This design was run with a modified .lib file in place of the original IHP SG13G2 PDK's. Gate delays, capacitances and power were changed (see the excerpt below), so these are not the results of the original IHP SG13G2. The PDK's .lef, .gds and wire RC files are unchanged.

**config.mk**
```make
export PLATFORM = ihp-sg13g2
export DESIGN_NAME = serial_bus_arbiter_n
export DESIGN_NICKNAME = d
export VERILOG_FILES = /design/src/rtl/serial_bus_arbiter_n.sv
export SDC_FILE = /design/constraint.sdc
export NUM_CORES = 1
export LEC_CHECK = 0
export BUFFER_PORTS_ARGS = -buffer_cell sg13g2_buf_4
export CORE_ASPECT_RATIO = 1.4
export CORE_MARGIN = 20
export CORE_UTILIZATION = 52
export DETAILED_ROUTE_END_ITERATION = 10
export LIB_FILES = /design/modified/sg13g2_stdcell_typ_1p20V_25C.lib
export PLACE_DENSITY = 0.75
export SLEW_MARGIN = 20
export SYNTH_ARGS = -nofsm -noshare
export SYNTH_HDL_FRONTEND = slang
export SYNTH_SLANG_ARGS = --single-unit
```
**constraint.sdc**
```tcl
create_clock -name clk -period 1.9 [get_ports clk]
set_input_delay 0.19 -clock clk [delete_from_list [all_inputs] [get_ports clk]]
set_output_delay 0.19 -clock clk [all_outputs]
set_load 0.05 [all_outputs]
```
**src/rtl/serial_bus_arbiter_n.sv**
```systemverilog
// N-master serial bus arbiter: start-bit detection, fixed/round-robin grant,
// MSB-first address deserialisation and slave-response timeout.
module serial_bus_arbiter_n #(
    parameter int NUM_MASTERS = 2,
    parameter int ADDR_WIDTH  = 14,
    parameter int RR_MODE     = 0,
    parameter int TIMEOUT     = 64
) (
    input  logic                           clk,
    input  logic                           rst,
    input  logic [NUM_MASTERS-1:0]         m_tx,
    output logic [NUM_MASTERS-1:0]         m_rx,
    input  logic                           s_rx,
    output logic                           bus_tx,
    output logic [NUM_MASTERS-1:0]         grant,
    output logic [$clog2(NUM_MASTERS)-1:0] grant_id,
    output logic [ADDR_WIDTH-1:0]          addr,
    output logic                           addr_rdy,
    input  logic                           slv_ready,
    input  logic                           xfer_done,
    output logic                           addr_err,
    output logic                           busy
);

    localparam int GW = $clog2(NUM_MASTERS);
    localparam int BW = $clog2(ADDR_WIDTH + 1);
    localparam int TW = (TIMEOUT > 0) ? $clog2(TIMEOUT + 1) : 1;

    typedef enum logic [1:0] {IDLE, ADDR, WAIT_SLV, CONNECTED} state_t;

    state_t                  state_q, state_d;
    logic [NUM_MASTERS-1:0]  grant_q, grant_d;
    logic [GW-1:0]           gid_q, gid_d;
    logic [GW-1:0]           last_q, last_d;
    logic [ADDR_WIDTH-1:0]   addr_q, addr_d;
    logic [ADDR_WIDTH-2:0]   sh_q, sh_d;
    logic                    rdy_q, rdy_d;
    logic                    err_q, err_d;
    logic [BW-1:0]           bcnt_q, bcnt_d;
    logic [TW-1:0]           tcnt_q, tcnt_d;

    logic [NUM_MASTERS-1:0]  req;
    logic [GW-1:0]           win;
    logic                    found;
    logic [ADDR_WIDTH-1:0]   shifted;

    // Winner search: RR rotates the starting point to just past the last grant.
    always_comb begin
        int unsigned idx;
        req   = ~m_tx;
        win   = '0;
        found = 1'b0;
        idx   = 0;
        for (int unsigned k = 0; k < NUM_MASTERS; k++) begin
            if (RR_MODE != 0)
                idx = (int'(last_q) + 1 + k) % NUM_MASTERS;
            else
                idx = k;
            if (!found && req[idx]) begin
                found = 1'b1;
                win   = idx[GW-1:0];
            end
        end
    end

    always_comb begin
        state_d = state_q;
        grant_d = grant_q;
        gid_d   = gid_q;
        last_d  = last_q;
        addr_d  = addr_q;
        sh_d    = sh_q;
        rdy_d   = 1'b0;
        err_d   = 1'b0;
        bcnt_d  = bcnt_q;
        tcnt_d  = tcnt_q;
        shifted = {sh_q, m_tx[gid_q]};
        case (state_q)
            IDLE: begin
                if (found) begin
                    grant_d      = '0;
                    grant_d[win] = 1'b1;
                    gid_d        = win;
                    bcnt_d       = '0;
                    state_d      = ADDR;
                end
            end
            ADDR: begin
                sh_d   = shifted[ADDR_WIDTH-2:0];
                bcnt_d = bcnt_q + 1'b1;
                if (int'(bcnt_q) == ADDR_WIDTH - 1) begin
                    addr_d  = shifted;
                    rdy_d   = 1'b1;
                    tcnt_d  = '0;
                    state_d = WAIT_SLV;
                end
            end
            WAIT_SLV: begin
                // slv_ready takes precedence over a timeout firing in the same cycle.
                if (slv_ready) begin
                    state_d = CONNECTED;
                end else if (TIMEOUT != 0) begin
                    tcnt_d = tcnt_q + 1'b1;
                    if (int'(tcnt_q) + 1 == TIMEOUT) begin
                        err_d   = 1'b1;
                        grant_d = '0;
                        gid_d   = '0;
                        last_d  = gid_q;
                        state_d = IDLE;
                    end
                end
            end
            CONNECTED: begin
                if (xfer_done) begin
                    grant_d = '0;
                    gid_d   = '0;
                    last_d  = gid_q;
                    state_d = IDLE;
                end
            end
            default: state_d = IDLE;
        endcase
    end

    always_ff @(posedge clk) begin
        if (rst) begin
            state_q <= IDLE;
            grant_q <= '0;
            gid_q   <= '0;
            last_q  <= GW'(NUM_MASTERS - 1);
            addr_q  <= '0;
            sh_q    <= '0;
            rdy_q   <= 1'b0;
            err_q   <= 1'b0;
            bcnt_q  <= '0;
            tcnt_q  <= '0;
        end else begin
            state_q <= state_d;
            grant_q <= grant_d;
            gid_q   <= gid_d;
            last_q  <= last_d;
            addr_q  <= addr_d;
            sh_q    <= sh_d;
            rdy_q   <= rdy_d;
            err_q   <= err_d;
            bcnt_q  <= bcnt_d;
            tcnt_q  <= tcnt_d;
        end
    end

    assign grant    = grant_q;
    assign grant_id = gid_q;
    assign addr     = addr_q;
    assign addr_rdy = rdy_q;
    assign addr_err = err_q;
    assign busy     = (state_q != IDLE);
    assign bus_tx   = (|grant_q) ? m_tx[gid_q] : 1'b1;
    assign m_rx     = ~grant_q | {NUM_MASTERS{s_rx}};

endmodule

```
**ihp-sg13g2_excerpts/config.mk**
```make
# Excerpt of ihp-sg13g2/config.mk
# The design's config.mk overrides what is set with ?=.
export DONT_USE_CELLS += \
sg13g2_lgcp_1 \
sg13g2_sighold \
sg13g2_slgcp_1 \
sg13g2_dfrbp_2
export MIN_ROUTING_LAYER    ?= Metal2
export MAX_ROUTING_LAYER    ?= Metal5
```
**ihp-sg13g2_excerpts/tech.lef**
```lef
# Excerpt of ihp-sg13g2/lef/sg13g2_tech.lef
LAYER Metal2
  TYPE ROUTING ;
  DIRECTION VERTICAL ;
  PITCH 0.48 ;
  WIDTH 0.20 ;
END Metal2
LAYER Metal3
  TYPE ROUTING ;
  DIRECTION HORIZONTAL ;
  PITCH 0.42 ;
  WIDTH 0.20 ;
END Metal3
LAYER Metal4
  TYPE ROUTING ;
  DIRECTION VERTICAL ;
  PITCH 0.48 ;
  WIDTH 0.20 ;
END Metal4
LAYER Metal5
  TYPE ROUTING ;
  DIRECTION HORIZONTAL ;
  PITCH 0.42 ;
  WIDTH 0.20 ;
END Metal5
# Excerpt of ihp-sg13g2/lef/sg13g2_stdcell.lef
SITE CoreSite
  CLASS CORE ;
  SIZE 0.48 BY 3.78 ;
END CoreSite
```
**ihp-sg13g2_excerpts/setRC.tcl**
```tcl
# Excerpt of ihp-sg13g2/setRC.tcl
# Resistance in kohm and capacitance in pF, per um of wire. Final timing uses extracted values instead.
set_layer_rc -layer Metal2 -resistance 2.53519E-03 -capacitance 1.69121E-04
set_layer_rc -layer Metal3 -resistance 1.54329E-03 -capacitance 1.82832E-04
set_layer_rc -layer Metal4 -resistance 6.31424E-04 -capacitance 1.66454E-04
set_layer_rc -layer Metal5 -resistance 6.84051E-04 -capacitance 8.57431E-05
set_wire_rc -signal -resistance 2.07259E-03 -capacitance 1.73072E-04
set_wire_rc -clock -resistance 2.48603E-03 -capacitance 1.44812E-04
```
**ihp-sg13g2_excerpts/modified/cells.lib**
```liberty
/* Modified .lib (not the original IHP SG13G2 values) */
/* Excerpt of the modified library that the flow read. Cells: for some kinds of gate, the type with
   the most instances after synthesis (run 1). It also covers part of the worst setup path after
   layout (run 1). Some of that path's arcs have their delay table, with only the index points near
   the path's slews and loads. Further tables are examples, with their first few index points only.
   Everything else is left out. */
/* /design/modified/sg13g2_stdcell_typ_1p20V_25C.lib (modified) */
library (sg13g2_stdcell_typ_1p20V_25C) {
  delay_model : table_lookup;
  capacitive_load_unit (1,pf);
  leakage_power_unit : "1pW";
  time_unit : "1ns";
  voltage_unit : "1V";
  input_threshold_pct_fall : 50;
  input_threshold_pct_rise : 50;
  nom_voltage : 1.2;
  output_threshold_pct_fall : 50;
  output_threshold_pct_rise : 50;
  slew_lower_threshold_pct_fall : 20;
  slew_lower_threshold_pct_rise : 20;
  slew_upper_threshold_pct_fall : 80;
  slew_upper_threshold_pct_rise : 80;
  power_lut_template (POWER_7x7ds1) {
    variable_1 : input_transition_time;
    variable_2 : total_output_net_capacitance;
  }
  lu_table_template (TIMING_DELAY_7x7ds1) {
    variable_1 : input_net_transition;
    variable_2 : total_output_net_capacitance;
  }
  power_lut_template (passive_POWER_7x1ds1) {
    variable_1 : input_transition_time;
  }
  cell (sg13g2_a21oi_1) {
    area : 9.072;
    cell_leakage_power : 68.6862;
    pin (Y) {
      direction : "output";
      function : "!((A1*A2)+B1)";
      timing () {
        related_pin : "A1";
        timing_sense : negative_unate;
        timing_type : combinational;
        cell_rise (TIMING_DELAY_7x7ds1) {
          index_1 ("0.0186, 0.0966, 0.174");
          index_2 ("0.001, 0.0234, 0.039");
          values ( \
            "0.0347135, 0.13224, 0.198865", \
            "0.0537594, 0.15626, 0.223198", \
            "0.0641851, 0.176454, 0.244244" \
          );
        }
      }
      internal_power () {
        related_pin : "B1";
        rise_power (POWER_7x7ds1) {
          index_1 ("0.0186, 0.0966, 0.174");
          index_2 ("0.001, 0.0234");
          values ( \
            "0.0015213, 0.00182483", \
            "0.00148097, 0.00165601", \
            "0.00158544, 0.00160408" \
          );
        }
      }
    }
    pin (A1) {
      direction : "input";
      capacitance : 0.00244128;
    }
    pin (A2) {
      direction : "input";
      capacitance : 0.00247009;
    }
    pin (B1) {
      direction : "input";
      capacitance : 0.00233141;
    }
  }
  cell (sg13g2_and2_1) {
    area : 9.072;
    cell_leakage_power : 99.0792;
    pin (X) {
      direction : "output";
      function : "(A*B)";
    }
    pin (A) {
      direction : "input";
      capacitance : 0.00246628;
    }
    pin (B) {
      direction : "input";
      capacitance : 0.00246004;
    }
  }
  cell (sg13g2_and4_1) {
    area : 14.5152;
    pin (X) {
      direction : "output";
      function : "(A*B*C*D)";
      timing () {
        related_pin : "D";
        timing_sense : positive_unate;
        timing_type : combinational;
        cell_rise (TIMING_DELAY_7x7ds1) {
          index_1 ("0.0186, 0.0966, 0.174");
          index_2 ("0.001, 0.0234");
          values ( \
            "0.111735, 0.178012", \
            "0.134095, 0.200678", \
            "0.150518, 0.217938" \
          );
        }
      }
    }
    pin (A) {
      direction : "input";
      capacitance : 0.00229868;
    }
    pin (B) {
      direction : "input";
      capacitance : 0.00242092;
    }
    pin (C) {
      direction : "input";
      capacitance : 0.00241645;
    }
    pin (D) {
      direction : "input";
      capacitance : 0.00242418;
    }
  }
  cell (sg13g2_buf_1) {
    area : 7.2576;
    cell_leakage_power : 94.8726;
    pin (X) {
      direction : "output";
      function : "A";
      timing () {
        related_pin : "A";
        timing_sense : positive_unate;
        timing_type : combinational;
        cell_rise (TIMING_DELAY_7x7ds1) {
          index_1 ("0.0186, 0.0966");
          index_2 ("0.0234, 0.039");
          values ( \
            "0.0657295, 0.0905679", \
            "0.08506, 0.109939" \
          );
        }
      }
    }
    pin (A) {
      direction : "input";
      capacitance : 0.00165227;
    }
  }
  cell (sg13g2_dfrbpq_1) {
    area : 48.9888;
    cell_leakage_power : 342.046;
    pin (Q) {
      direction : "output";
      function : "IQ";
      timing () {
        related_pin : "CLK";
        timing_sense : non_unate;
        timing_type : rising_edge;
        cell_rise (TIMING_DELAY_7x7ds1) {
          index_1 ("0.0186, 0.0966");
          index_2 ("0.001, 0.0234");
          values ( \
            "0.112545, 0.15952", \
            "0.139596, 0.186985" \
          );
        }
      }
    }
    pin (CLK) {
      direction : "input";
      capacitance : 0.00218805;
      internal_power () {
        rise_power (passive_POWER_7x1ds1) {
          index_1 ("0.0186, 0.0966");
          values ( \
            "0.0119305, 0.0115133" \
          );
        }
      }
    }
    pin (D) {
      direction : "input";
      capacitance : 0.0011215;
    }
    pin (RESET_B) {
      direction : "input";
      capacitance : 0.00401846;
    }
    ff (IQ,IQN) {
      clear : "RESET_B'";
      clocked_on : "CLK";
      next_state : "D";
    }
  }
  cell (sg13g2_inv_1) {
    area : 5.4432;
    cell_leakage_power : 63.0032;
    pin (Y) {
      direction : "output";
      function : "!(A)";
      timing () {
        related_pin : "A";
        timing_sense : negative_unate;
        timing_type : combinational;
        cell_rise (TIMING_DELAY_7x7ds1) {
          index_1 ("0.0186, 0.0966, 0.174");
          index_2 ("0.001, 0.0234");
          values ( \
            "0.0127501, 0.0526361", \
            "0.0246967, 0.078975", \
            "0.0306648, 0.0998386" \
          );
        }
      }
    }
    pin (A) {
      direction : "input";
      capacitance : 0.00263805;
    }
  }
  cell (sg13g2_mux2_1) {
    area : 18.144;
    cell_leakage_power : 307.924;
    pin (X) {
      direction : "output";
      function : "(!S*A0)+(S*A1)";
      timing () {
        related_pin : "A0";
        timing_sense : positive_unate;
        timing_type : combinational;
        cell_rise (TIMING_DELAY_7x7ds1) {
          index_1 ("0.0186, 0.0966, 0.174");
          index_2 ("0.001, 0.0234, 0.039");
          values ( \
            "0.0536561, 0.101618, 0.131766", \
            "0.0777754, 0.125964, 0.156177", \
            "0.0941884, 0.142983, 0.173293" \
          );
        }
      }
    }
    pin (A0) {
      direction : "input";
      capacitance : 0.00275274;
    }
    pin (A1) {
      direction : "input";
      capacitance : 0.00285576;
    }
    pin (S) {
      direction : "input";
      capacitance : 0.00499981;
    }
  }
  cell (sg13g2_nand2_1) {
    area : 7.2576;
    cell_leakage_power : 90.9951;
    pin (Y) {
      direction : "output";
      function : "!(A*B)";
      timing () {
        related_pin : "A";
        timing_sense : negative_unate;
        timing_type : combinational;
        cell_rise (TIMING_DELAY_7x7ds1) {
          index_1 ("0.0186, 0.0966");
          index_2 ("0.001, 0.0234");
          values ( \
            "0.0204462, 0.0781743", \
            "0.039335, 0.116562" \
          );
        }
      }
      internal_power () {
        related_pin : "B";
        rise_power (POWER_7x7ds1) {
          index_1 ("0.0186, 0.0966");
          index_2 ("0.001, 0.0234, 0.039");
          values ( \
            "0.00163043, 0.00175375, 0.00173312", \
            "0.00150292, 0.00163996, 0.00164431" \
          );
        }
      }
    }
    pin (A) {
      direction : "input";
      capacitance : 0.00259734;
    }
    pin (B) {
      direction : "input";
      capacitance : 0.00268031;
    }
  }
  cell (sg13g2_nor2_1) {
    area : 7.2576;
    cell_leakage_power : 48.9249;
    pin (Y) {
      direction : "output";
      function : "!(A+B)";
      timing () {
        related_pin : "B";
        timing_sense : negative_unate;
        timing_type : combinational;
        cell_fall (TIMING_DELAY_7x7ds1) {
          index_1 ("0.0186, 0.0966, 0.174");
          index_2 ("0.001, 0.0234");
          values ( \
            "0.0199642, 0.0671039", \
            "0.0393088, 0.109001", \
            "0.0496347, 0.140283" \
          );
        }
      }
    }
    pin (A) {
      direction : "input";
      capacitance : 0.00212848;
    }
    pin (B) {
      direction : "input";
      capacitance : 0.00204334;
    }
  }
  cell (sg13g2_nor2b_2) {
    area : 12.7008;
    pin (Y) {
      direction : "output";
      function : "!(A+!B_N)";
      timing () {
        related_pin : "B_N";
        timing_sense : positive_unate;
        timing_type : combinational;
        cell_rise (TIMING_DELAY_7x7ds1) {
          index_1 ("0.0186, 0.0966, 0.174");
          index_2 ("0.001, 0.0468");
          values ( \
            "0.0714871, 0.194724", \
            "0.106091, 0.229436", \
            "0.129065, 0.253131" \
          );
        }
      }
    }
    pin (A) {
      direction : "input";
      capacitance : 0.00397016;
    }
    pin (B_N) {
      direction : "input";
      capacitance : 0.00187633;
    }
  }
  cell (sg13g2_nor3_1) {
    area : 9.072;
    pin (Y) {
      direction : "output";
      function : "!(A+B+C)";
      timing () {
        related_pin : "B";
        timing_sense : negative_unate;
        timing_type : combinational;
        cell_rise (TIMING_DELAY_7x7ds1) {
          index_1 ("0.0186, 0.0966");
          index_2 ("0.001, 0.0234");
          values ( \
            "0.0649092, 0.24585", \
            "0.0877994, 0.271994" \
          );
        }
      }
    }
    pin (A) {
      direction : "input";
      capacitance : 0.00210769;
    }
    pin (B) {
      direction : "input";
      capacitance : 0.00211558;
    }
    pin (C) {
      direction : "input";
      capacitance : 0.00202913;
    }
  }
  cell (sg13g2_o21ai_1) {
    area : 9.072;
    cell_leakage_power : 134.238;
    pin (Y) {
      direction : "output";
      function : "!((A1+A2)*B1)";
      timing () {
        related_pin : "A1";
        timing_sense : negative_unate;
        timing_type : combinational;
        cell_rise (TIMING_DELAY_7x7ds1) {
          index_1 ("0.0186, 0.0966, 0.174");
          index_2 ("0.001, 0.0234, 0.039");
          values ( \
            "0.0387681, 0.129704, 0.191971", \
            "0.055302, 0.148499, 0.21093", \
            "0.0660527, 0.164584, 0.227243" \
          );
        }
      }
    }
    pin (A1) {
      direction : "input";
      capacitance : 0.0032704;
    }
    pin (A2) {
      direction : "input";
      capacitance : 0.00324038;
    }
    pin (B1) {
      direction : "input";
      capacitance : 0.00311334;
    }
  }
  cell (sg13g2_or3_1) {
    area : 12.7008;
    cell_leakage_power : 108.511;
    pin (X) {
      direction : "output";
      function : "(A+B+C)";
      timing () {
        related_pin : "A";
        timing_sense : positive_unate;
        timing_type : combinational;
        cell_rise (TIMING_DELAY_7x7ds1) {
          index_1 ("0.0186, 0.0966");
          index_2 ("0.001, 0.0234");
          values ( \
            "0.0367971, 0.0753523", \
            "0.0601019, 0.0988819" \
          );
        }
      }
    }
    pin (A) {
      direction : "input";
      capacitance : 0.00241263;
    }
    pin (B) {
      direction : "input";
      capacitance : 0.0023507;
    }
    pin (C) {
      direction : "input";
      capacitance : 0.00223486;
    }
  }
  cell (sg13g2_tiehi) {
    area : 7.2576;
    cell_leakage_power : 66.1954;
    pin (L_HI) {
      direction : "output";
      function : "1";
    }
  }
  cell (sg13g2_xnor2_1) {
    area : 14.5152;
    cell_leakage_power : 148.023;
    pin (Y) {
      direction : "output";
      function : "!(A^B)";
      timing () {
        related_pin : "A";
        timing_sense : non_unate;
        timing_type : combinational;
        cell_rise (TIMING_DELAY_7x7ds1) {
          index_1 ("0.0186, 0.0966, 0.174");
          index_2 ("0.001, 0.0234, 0.039");
          values ( \
            "0.0505884, 0.173366, 0.257003", \
            "0.0762022, 0.203282, 0.287257", \
            "0.0921139, 0.229121, 0.313822" \
          );
        }
      }
    }
    pin (A) {
      direction : "input";
      capacitance : 0.00567801;
    }
    pin (B) {
      direction : "input";
      capacitance : 0.00513919;
    }
  }
}
```
(results with the modified .lib)
; ---- Use of the excerpt's cells after synthesis (run 1)
[synth_cell_usage]
columns = cell, count, total_area_um2
row1 = nand2_1, 58, 420.9
row2 = dfrbpq_1, 44, 2155.5
row3 = a21oi_1, 33, 299.4
row4 = nor2_1, 15, 108.9
row5 = o21ai_1, 12, 108.9
row6 = buf_1, 12, 87.1
row7 = inv_1, 7, 38.1
row8 = nor3_1, 5, 45.4
row9 = or3_1, 4, 50.8
row10 = and2_1, 3, 27.2
row11 = mux2_1, 2, 36.3
row12 = nor2b_2, 2, 25.4
row13 = and4_1, 1, 14.5
row14 = xnor2_1, 1, 14.5
row15 = tiehi, 1, 7.3
row16 = other types (13), 30, 351.9
row17 = all cells, 230, 3792.0

; ---- Slew, load and delay along the final worst setup path (run 1)
; With extracted wires. A load is pins plus wire; the timer also models wire resistance, so a delay can differ from the table's value at that load.
[layout_launch]
path_type = reg2reg
launch_clock_arrival_ns = 0.1124
[layout_arcs]
columns = cell, pins, edge_in_out, input_wire_delay_ns, input_transition_ns, load_cap_pF, cell_delay_ns
row1 = dfrbpq_1, CLK -> Q, rise -> rise, 0.0000, 0.0234, 0.0202, 0.1544
row2 = nor2b_2, B_N -> Y, rise -> rise, 0.0002, 0.0644, 0.0107, 0.1180
row3 = and4_1, D -> X, rise -> rise, 0.0001, 0.0582, 0.0206, 0.1812
row4 = buf_1, A -> X, rise -> rise, 0.0001, 0.0855, 0.0300, 0.0926
row5 = buf_1, A -> X, rise -> rise, 0.0002, 0.0732, 0.0325, 0.0934
row6 = nor2_1, B -> Y, rise -> fall, 0.0007, 0.0788, 0.0028, 0.0402
row7 = nor3_1, B -> Y, fall -> rise, 0.0000, 0.0253, 0.0037, 0.0888
[layout_capture]
arrival_ns = 0.8822
required_time_ns = 1.9156
setup_slack_ns = 1.0334

(results with the modified .lib)
==> results of run 1 <==
through the flow:
stage	setup WS (ns)	hold WS, ns	cells	utilization
final	1.03	0.176	313	0.652
after CTS	1.02	0.172	313	0.652
after detailed placement	1.01	0.204	300	0.631
after global routing	0.941	0.167	313	0.652
after floorplan	1.18	0.185	273	-
after global placement	1.05	0.200	300	0.631
registers in the layout, indices dropped and copies added (netlist names):
register and flops:
addr 14, state_q 2, addr_rdy 1, grant 2, addr_err 1, bcnt_q 4, tcnt_q 7, sh_q 13
critical path, delay by kind of cell (launching register included):
family        cells  cell delay [ns]
buf+inv           2             0.18
simple gates      4             0.43
flops             1             0.15
per-layer routing:
metal   track usage  vias to the layer above  share of wire
Metal1            -                      917              -
Metal2        0.155                      687           0.61
Metal3       0.0732                       17           0.38
Metal4            0                        0          0.018
Metal5            0                        -              0
cells in the mapped netlist, drive strengths merged:
cell type	instances
or2	2
o21ai	12
a21oi	33
buf	15
nand3	4
and3	1
mux2	2
nand2	58
nand3b	2
nand2b	4
nor3	5
tiehi	1
a221oi	1
xnor2	1
or3	4
nand4	1
nor2	16
inv	7
a22oi	2
dfrbpq	44
and2	3
nor2b	8
a21o	2
and4	1
xor2	1
final cells by class:
class / count / area (sq um)
Fill cell: 369 / 2460
Sequential cell: 44 / 2160
Multi-Input combinational cell: 163 / 1430
Timing Repair Buffer: 42 / 515
Tie cell: 44 / 319
Clock buffer: 9 / 131
Inverter: 7 / 38.1
Clock inverter: 4 / 21.8
path summary, 6_finish.rpt:
| path | startpoint | endpoint | slack (ns) | cells after the start |
|---|---|---|---|---|
| worst max-delay path | state_q[0]$_SDFFE_PP0P_ | addr[0]$_SDFFE_PP0P_ | 1.03 | 6 |
| worst min-delay path | rst | bcnt_q[1]$_SDFFE_PP0P_ | 0.18 | 2 |
| worst max register to register | state_q[0]$_SDFFE_PP0P_ | addr[0]$_SDFFE_PP0P_ | 1.03 | 6 |
| worst min register to register | addr[11]$_SDFFE_PP0P_ | addr[11]$_SDFFE_PP0P_ | 0.21 | 2 |
power breakdown:
part           switching (mW)  internal, mW
logic                   0.224         0.135
registers              0.0281          1.44
clock network           0.172         0.186
total                   0.423          1.76
kinds of logic (layout without fill, tap and decap cells):
kind of cell / after synthesis / in the layout / synth area share
buffers and inverters: 22 / 62 / 0.0517
AO/OA/AOI/OAI: 50 / 50 / 0.124
XOR/XNOR: 2 / 2 / 0.00766
other: 1 / 44 / 0.00191
multiplexers: 2 / 2 / 0.00957
AND/OR/NAND/NOR: 109 / 109 / 0.237
flip-flops: 44 / 44 / 0.568
==> metrics, run 1 <==
WP data required=between 1.5 and 2 ns; final worst-path cycle share=0.456; largest net degree at the start of global routing=9; Metal3 wire len=approximately 2.2 mm; Clock Latency Late Sink=around 0.11 ns; CP Cell Sequence=nor2b_2, and4_1, buf_1, buf_1, nor2_1, nor3_1; count of pins over their slew limit=0; hold_buf cts=0; CP max stage cell=and4_1; pwr dens=about 470 mW/mm^2; Max stage delay on crit path=roughly 0.18 ns; Post-DP HPWL=~4.5 mm; Max-Cap Viols=0; cts bufs inserted=9; most frequent cells in the layout=nand2_1 (58), dfrbpq_1 (44), tiehi (44), buf_4 (38), a21oi_1 (33); Pre-antenna DRT Iters=4; vias after detailed routing=1,621; outcome=finished, final reports clean; main area contributors after synthesis=dfrbpq_1 (57%), nand2_1 (11%), a21oi_1 (7.9%), nor2_1 (2.9%), o21ai_1 (2.9%); Reg clk slew, reported paths=approximately 0.02 ns; initial core utilization=0.536; htree depth=3; grt ovf=0; Yosys top cell area share=0.568; Metal4 Wirelength=between 100 and 150 um; antenna viol nets, final=0; # DRC=0; RSZ-0062 raised after global routing=false; antenna violations before repair=0; LEAKAGE=~180 nW; area of placed instances=0.00446 sq mm; final instance area=0.00461 sq mm; Yosys cell types=28; critical path arrival=0.88 ns; number of global-route vias before repair=1,631; Clock Skew=0.00231 ns; CP endpoint kind=register; Hold Path Class=primary input to register; routed vias/inst=about 5.2; min cycle time layout=roughly 0.87 ns; drt initial violations=approximately 100; first-pass GRT wire length=between 9 and 10 mm; Top cell by count, worst path=buf_1; worst-path fanout max=8; WL Metal2=between 3 and 4 mm; routed len/inst=18.3 um; Post-Syn Area=0.00379 sq mm; Max VDD drop=5550 uV; Die Span Y=~140 um; tapcells inserted=0; n_diodes=0; worst rel slew slack=0.900; fraction of layout cells with a size suffix above 1=0.131; Routed Wire Length=~5.7 mm; register area share after synthesis=0.568; Post-CTS Setup Inserts=0; Pwr Total=approximately 2.2 mW; Yosys reg bits=44; post-cts resize count=0; I/O Buffers=29; Root Buffer=buf_4; fin nets=roughly 320; Synth Warn #=1; Avg Inst Size Synth=between 15 and 20 sq um; final hold vios=0; CTS tree=built; CORE AREA=between 0.007 and 0.008 sq mm; pins over their fanout limit=0; Overall Global Routing Usage=0.0544; final setup violation count=0; Worst Max-Slew Pin Slew=between 0.2 and 0.3 ns; die footprint=~0.016 sq mm; Setup crit start kind=register; Area growth syn-to-layout=21.7%; setup TNS=0 ns; Syn Inst Count=230; fmax=1150 MHz; die width=112 um; Clock Sinks=44; area leader, netlist=dfrbpq_1; Std-Cell Rows=26; Placer Congestion=between 0.5 and 0.6; Setup Crit Path Kind=register to register; commonest non-fill, non-tap cell in the layout=nand2_1; clock buffer depth=2; IO Count=30
Power figures use the tool's default switching activity.
==> run 2: changes to the inputs <==
--- a/config.mk
+++ b/config.mk
@@ -5,6 +5,7 @@
 export SDC_FILE = /design/constraint.sdc
 export NUM_CORES = 1
 export LEC_CHECK = 0
+export ABC_AREA = 1
 export BUFFER_PORTS_ARGS = -buffer_cell sg13g2_buf_4
 export CORE_ASPECT_RATIO = 1.4
 export CORE_MARGIN = 20
==> constraint.sdc (replaced) <==
create_clock -name clk -period 0.9 [get_ports clk]
set_input_delay 0.09 -clock clk [delete_from_list [all_inputs] [get_ports clk]]
set_output_delay 0.09 -clock clk [all_outputs]
set_load 0.05 [all_outputs]
(results with the modified .lib)
==> metrics, run 2 <==
Clock Skew=a little under 0.004 ns; vias after detailed routing=1,725; Avg Inst Size Synth=between 15 and 20 sq um; initial core utilization=0.541; largest net degree at the start of global routing=9; pwr dens=1140 mW/mm^2; final worst-path cycle share=0.847; antenna violations before repair=0; final hold vios=0; Reg power frac=0.655; Setup Crit Path Kind=register to register; clock buffer depth=2; die footprint=0.0160 sq mm; Clock Latency Late Sink=~0.11 ns; first-pass GRT wire length=9.73 mm; Post-CTS Setup Inserts=0; I/O Buffers=29; most numerous cell in the Yosys netlist=dfrbpq_1; htree depth=3; dpl cells=317; Post-Syn Area=between 0.003 and 0.004 sq mm; CP max stage cell=dfrbpq_1; Pre-antenna DRT Iters=4; Max VDD drop=approximately 12,000 uV; register area share after synthesis=0.560; Post-synth top cells=dfrbpq_1 (44), o21ai_1 (43), inv_1 (38); Layout fillers=a little under 400; Routed Wire Length=between 5 and 6 mm; grt ovf=0; Placer Congestion=roughly 0.53; CP Cell Sequence=inv_4, nor2_2, buf_1, buf_1, buf_1, buf_1, o21ai_1, a21oi_1; outcome=finished, final reports clean; pins over their fanout limit=0; LEAKAGE=roughly 170 nW; Most used DFF post-synth=dfrbpq_1; drt initial violations=between 80 and 90; Post-DP HPWL=around 4.8 mm; Yosys reg bits=between 40 and 50; Area growth syn-to-layout=22.5%; cts bufs inserted=9; area leader, netlist=dfrbpq_1; critical path arrival=0.78 ns; Max stage delay on crit path=roughly 0.18 ns; Clock Sinks=44; # DRC=0; Setup crit start kind=register; Worst Max-Slew Pin Slew=~0.13 ns; worst rel slew slack=0.948; min cycle time layout=between 0.7 and 0.8 ns; Yosys cell types=25; Std-Cell Rows=26; max FFs per register=14; Die Span Y=142 um; worst-path fanout max=7; CP endpoint kind=register; tapcells inserted=0; Comb power frac=0.205; setup TNS=0 ns; switching share of total power=0.233; Max-Cap Viols=0; non-filler cells, final=330; fraction of layout cells with a size suffix above 1=0.197; routed len/inst=around 18 um; n_diodes=0; fin nets=~340; Pint=4.13 mW; hold_buf cts=0; Switch Pwr=1.25 mW; main area contributors after synthesis=dfrbpq_1 (56%), o21ai_1 (10%), a21oi_1 (7.1%), inv_1 (5.4%), nor2_1 (3.8%); antenna viol nets, final=0; count of pins over their slew limit=0; final setup violation count=0; WP data required=0.92 ns; CORE AREA=0.00712 sq mm; IO Count=30; Synth Warn #=1; Hold Path Class=primary input to register; Overall Global Routing Usage=0.0564; Clock power frac=0.140; post-cts resize count=0; pre-CTS setup slack=approximately 0.16 ns; Root Buffer=buf_4; worst hold margin=between 0.1 and 0.15 ns; number of global-route vias before repair=approximately 1,700; most frequent cells in the layout=dfrbpq_1 (44), tiehi (44), o21ai_1 (43), inv_1 (42), buf_4 (38); Yosys top cell area share=0.560; Final Worst Setup Slack=0.138 ns; routed vias/inst=~5.2; fmax=~1300 MHz; Final Core Density=0.663; CTS tree=built; Reg clk slew, reported paths=0.02 ns; Syn Inst Count=roughly 240; die width=~110 um; Top cell by count, worst path=buf_1; RSZ-0062 raised after global routing=false
[run 2: final timing paths]
check	slack, ns	to	cells past startpoint	startpoint
hold / removal	0.14	tcnt_q[2]$_SDFFE_PP0P_	4	rst
setup / recovery	0.14	sh_q[9]$_SDFFE_PP0P_	8	state_q[0]$_SDFFE_PP0P_
hold reg to reg	0.19	addr[8]$_SDFFE_PP0P_	2	addr[8]$_SDFFE_PP0P_
setup reg to reg	0.14	sh_q[9]$_SDFFE_PP0P_	8	state_q[0]$_SDFFE_PP0P_
[run 2: final cells by class]
| class | count | area, sq um | share of cell area |
|---|---|---|---|
| multi-input cells | 147 | 1350 | 0.286 |
| clock buffers | 9 | 131 | 0.0277 |
| inverters | 42 | 240 | 0.0507 |
| repair buffers | 40 | 501 | 0.106 |
| flip-flops and latches | 44 | 2160 | 0.457 |
| clock inverters | 4 | 21.8 | 0.00461 |
| tie cells | 44 | 319 | 0.0677 |
[run 2: logic make-up (layout without fill, tap and decap cells)]
group,count (synthesis),after routing,share of synthesized area
AOI/OAI and AO/OA,74,74,0.175
buffers and inverters,50,95,0.0876
DFF,44,44,0.560
other,1,44,0.00188
and+or+nand+nor,73,73,0.176
[run 2: per-stage QoR]
| stage | cell area, sq um | total power [mW] |
|---|---|---|
| after global routing | 4720 | 5.67 |
| after floorplan | 4160 | 4.32 |
| after detailed placement | 4570 | 4.65 |
| after global placement | 4570 | 4.61 |
| after CTS | 4720 | 5.42 |
| final | 4720 | 5.39 |
[run 2: critical path, delay by kind of cell (launching register included)]
kind / cells / cell delay (ns)
buf+inv: 5 / 0.35
flops: 1 / 0.18
simple gates: 1 / 0.07
compound gates: 2 / 0.09
[run 2: per-layer routing]
| layer | routed length [um] | up-vias | part of all wire | GRT usage |
|---|---|---|---|---|
| Metal1 | - | 943 | - | - |
| Metal2 | 3210 | 741 | 0.55 | 0.151 |
| Metal3 | 2450 | 41 | 0.42 | 0.0826 |
| Metal4 | 195 | 0 | 0.033 | 0.00122 |
| Metal5 | 0 | - | 0 | 0 |
[run 2: power groups by stage]
stage	sequential (mW)	combinational [mW]	clock [mW]
2_1_floorplan	3.55	0.778	0
5_1_grt	3.56	1.24	0.863
6_report	3.53	1.10	0.753
4_1_cts	3.53	1.10	0.788
3_5_place_dp	3.55	1.09	0
3_3_place_gp	3.54	1.07	0
==> run 3: changes to the inputs <==
==> constraint.sdc (replaced) <==
create_clock -name clk -period 0.8 [get_ports clk]
set_input_delay 0.08 -clock clk [delete_from_list [all_inputs] [get_ports clk]]
set_output_delay 0.08 -clock clk [all_outputs]
set_load 0.05 [all_outputs]
(results with the modified .lib)
==> metrics, run 3 (same netlist as run 2, synthesis figures left out) <==
Clock Latency Late Sink=0.12 ns; I/O Buffers=29; largest net degree at the start of global routing=9; Hold Path Class=primary input to register; Reg clk slew, reported paths=~0.02 ns; Max-Cap Viols=0; pwr dens=between 1000 and 1500 mW/mm^2; Top cell by count, worst path=nor2_2; routed vias/inst=between 5 and 6; critical path arrival=~0.76 ns; most frequent cells in the layout=dfrbpq_1 (44), tiehi (44), o21ai_1 (43), inv_1 (42), buf_4 (38); CP endpoint kind=register; CP Cell Sequence=inv_4, nor2_2, nand2_2, nor2_2, buf_2, nor2_2, inv_2, o21ai_1, a21o_1; Area growth syn-to-layout=23.1%; CP max stage cell=dfrbpq_1; routed len/inst=17.8 um; fmax=1370 MHz; Root Buffer=buf_4; Max VDD drop=roughly 9500 uV; # DRC=0; final setup violation count=0; WP data required=0.84 ns; CORE AREA=between 0.007 and 0.008 sq mm; grt ovf=0; number of global-route vias before repair=1,709; pins over their fanout limit=0; worst setup path start=state_q[0]$_SDFFE_PP0P_; LEAKAGE=between 150 and 200 nW; Layout fillers=381; hold_buf cts=0; Std-Cell Rows=26; first-pass GRT wire length=around 9.6 mm; setup TNS=0 ns; antenna viol nets, final=0; Pre-antenna DRT Iters=4; reg2reg start=state_q[0]$_SDFFE_PP0P_; fin nets=338; Setup crit start kind=register; antenna violations before repair=0; Post-DP HPWL=4.61 mm; outcome=finished, final reports clean; max FFs per register=14; die width=about 110 um; Post-CTS Setup Inserts=0; Overall Global Routing Usage=0.0556; post-cts resize count=0; drt initial violations=73; fraction of layout cells with a size suffix above 1=0.198; Hold Startpoint=rst; htree depth=3; Setup Crit Path Kind=register to register; Die Span Y=approximately 140 um; die footprint=0.0160 sq mm; min cycle time layout=roughly 0.73 ns; n_diodes=0; tapcells inserted=0; Routed Wire Length=approximately 6 mm; Worst Max-Slew Pin Slew=roughly 0.13 ns; worst rel slew slack=0.949; Clock Skew=approximately 0.0027 ns; Pwr Total=6.06 mW; clock buffer depth=2; Max stage delay on crit path=around 0.18 ns; final worst-path cycle share=0.909; cts bufs inserted=9; final hold vios=0; IO Count=30; Placer Congestion=about 0.55; count of pins over their slew limit=0; vias after detailed routing=~1,700; CTS tree=built; Clock Sinks=44; worst-path fanout max=5; RSZ-0062 raised after global routing=false; initial core utilization=0.541
-- run 3: power by group --
group,internal (mW),switching (mW)
clock network,0.442,0.417
registers,3.76,0.216
logic,0.447,0.778
total,4.65,1.41
-- run 3: per-layer routing --
layer   wire, um  track usage  vias up
Metal1         -            -      949
Metal3      2550       0.0833       24
Metal4       122            0        0
Metal5         0            0        -
Metal2      3270        0.147      707
-- run 3: per-stage QoR --
stage               utilization  setup WS, ns  instance area, sq um  instances  hold WS, ns
global route              0.666        0.0156                  4740        333        0.119
floorplan                     -        0.0218                  4160        285        0.181
detailed placement        0.643        0.0623                  4580        319        0.189
finish                    0.666        0.0727                  4740        333        0.116
CTS                       0.665        0.0530                  4730        332        0.114
global placement          0.643        0.0616                  4580        319        0.188
-- run 3: final cells by class --
| class | count | area (sq um) | area share |
|---|---|---|---|
| multi-input cells | 147 | 1350 | 0.285 |
| flip-flops and latches | 44 | 2160 | 0.454 |
| inverters | 42 | 240 | 0.0505 |
| clock buffers | 9 | 131 | 0.0275 |
| clock inverters | 4 | 21.8 | 0.00459 |
| repair buffers | 43 | 524 | 0.111 |
| tie cells | 44 | 319 | 0.0673 |
-- run 3: worst paths after layout --
| kind | end | slack (ns) | depth (start not counted) |
|---|---|---|---|
| hold / removal | sh_q[4]$_SDFFE_PP0P_ | 0.12 | 4 |
| setup reg to reg | tcnt_q[6]$_SDFFE_PP0P_ | 0.07 | 9 |
| setup / recovery | tcnt_q[6]$_SDFFE_PP0P_ | 0.07 | 9 |
| hold reg to reg | addr[7]$_SDFFE_PP0P_ | 0.19 | 2 |
-- run 3: worst max-delay path: cells and delay by family, from the launching register on --
| family | cells | cell delay, ns |
|---|---|---|
| buf+inv | 3 | 0.12 |
| simple gates | 4 | 0.24 |
| flops | 1 | 0.18 |
| compound gates | 2 | 0.12 |
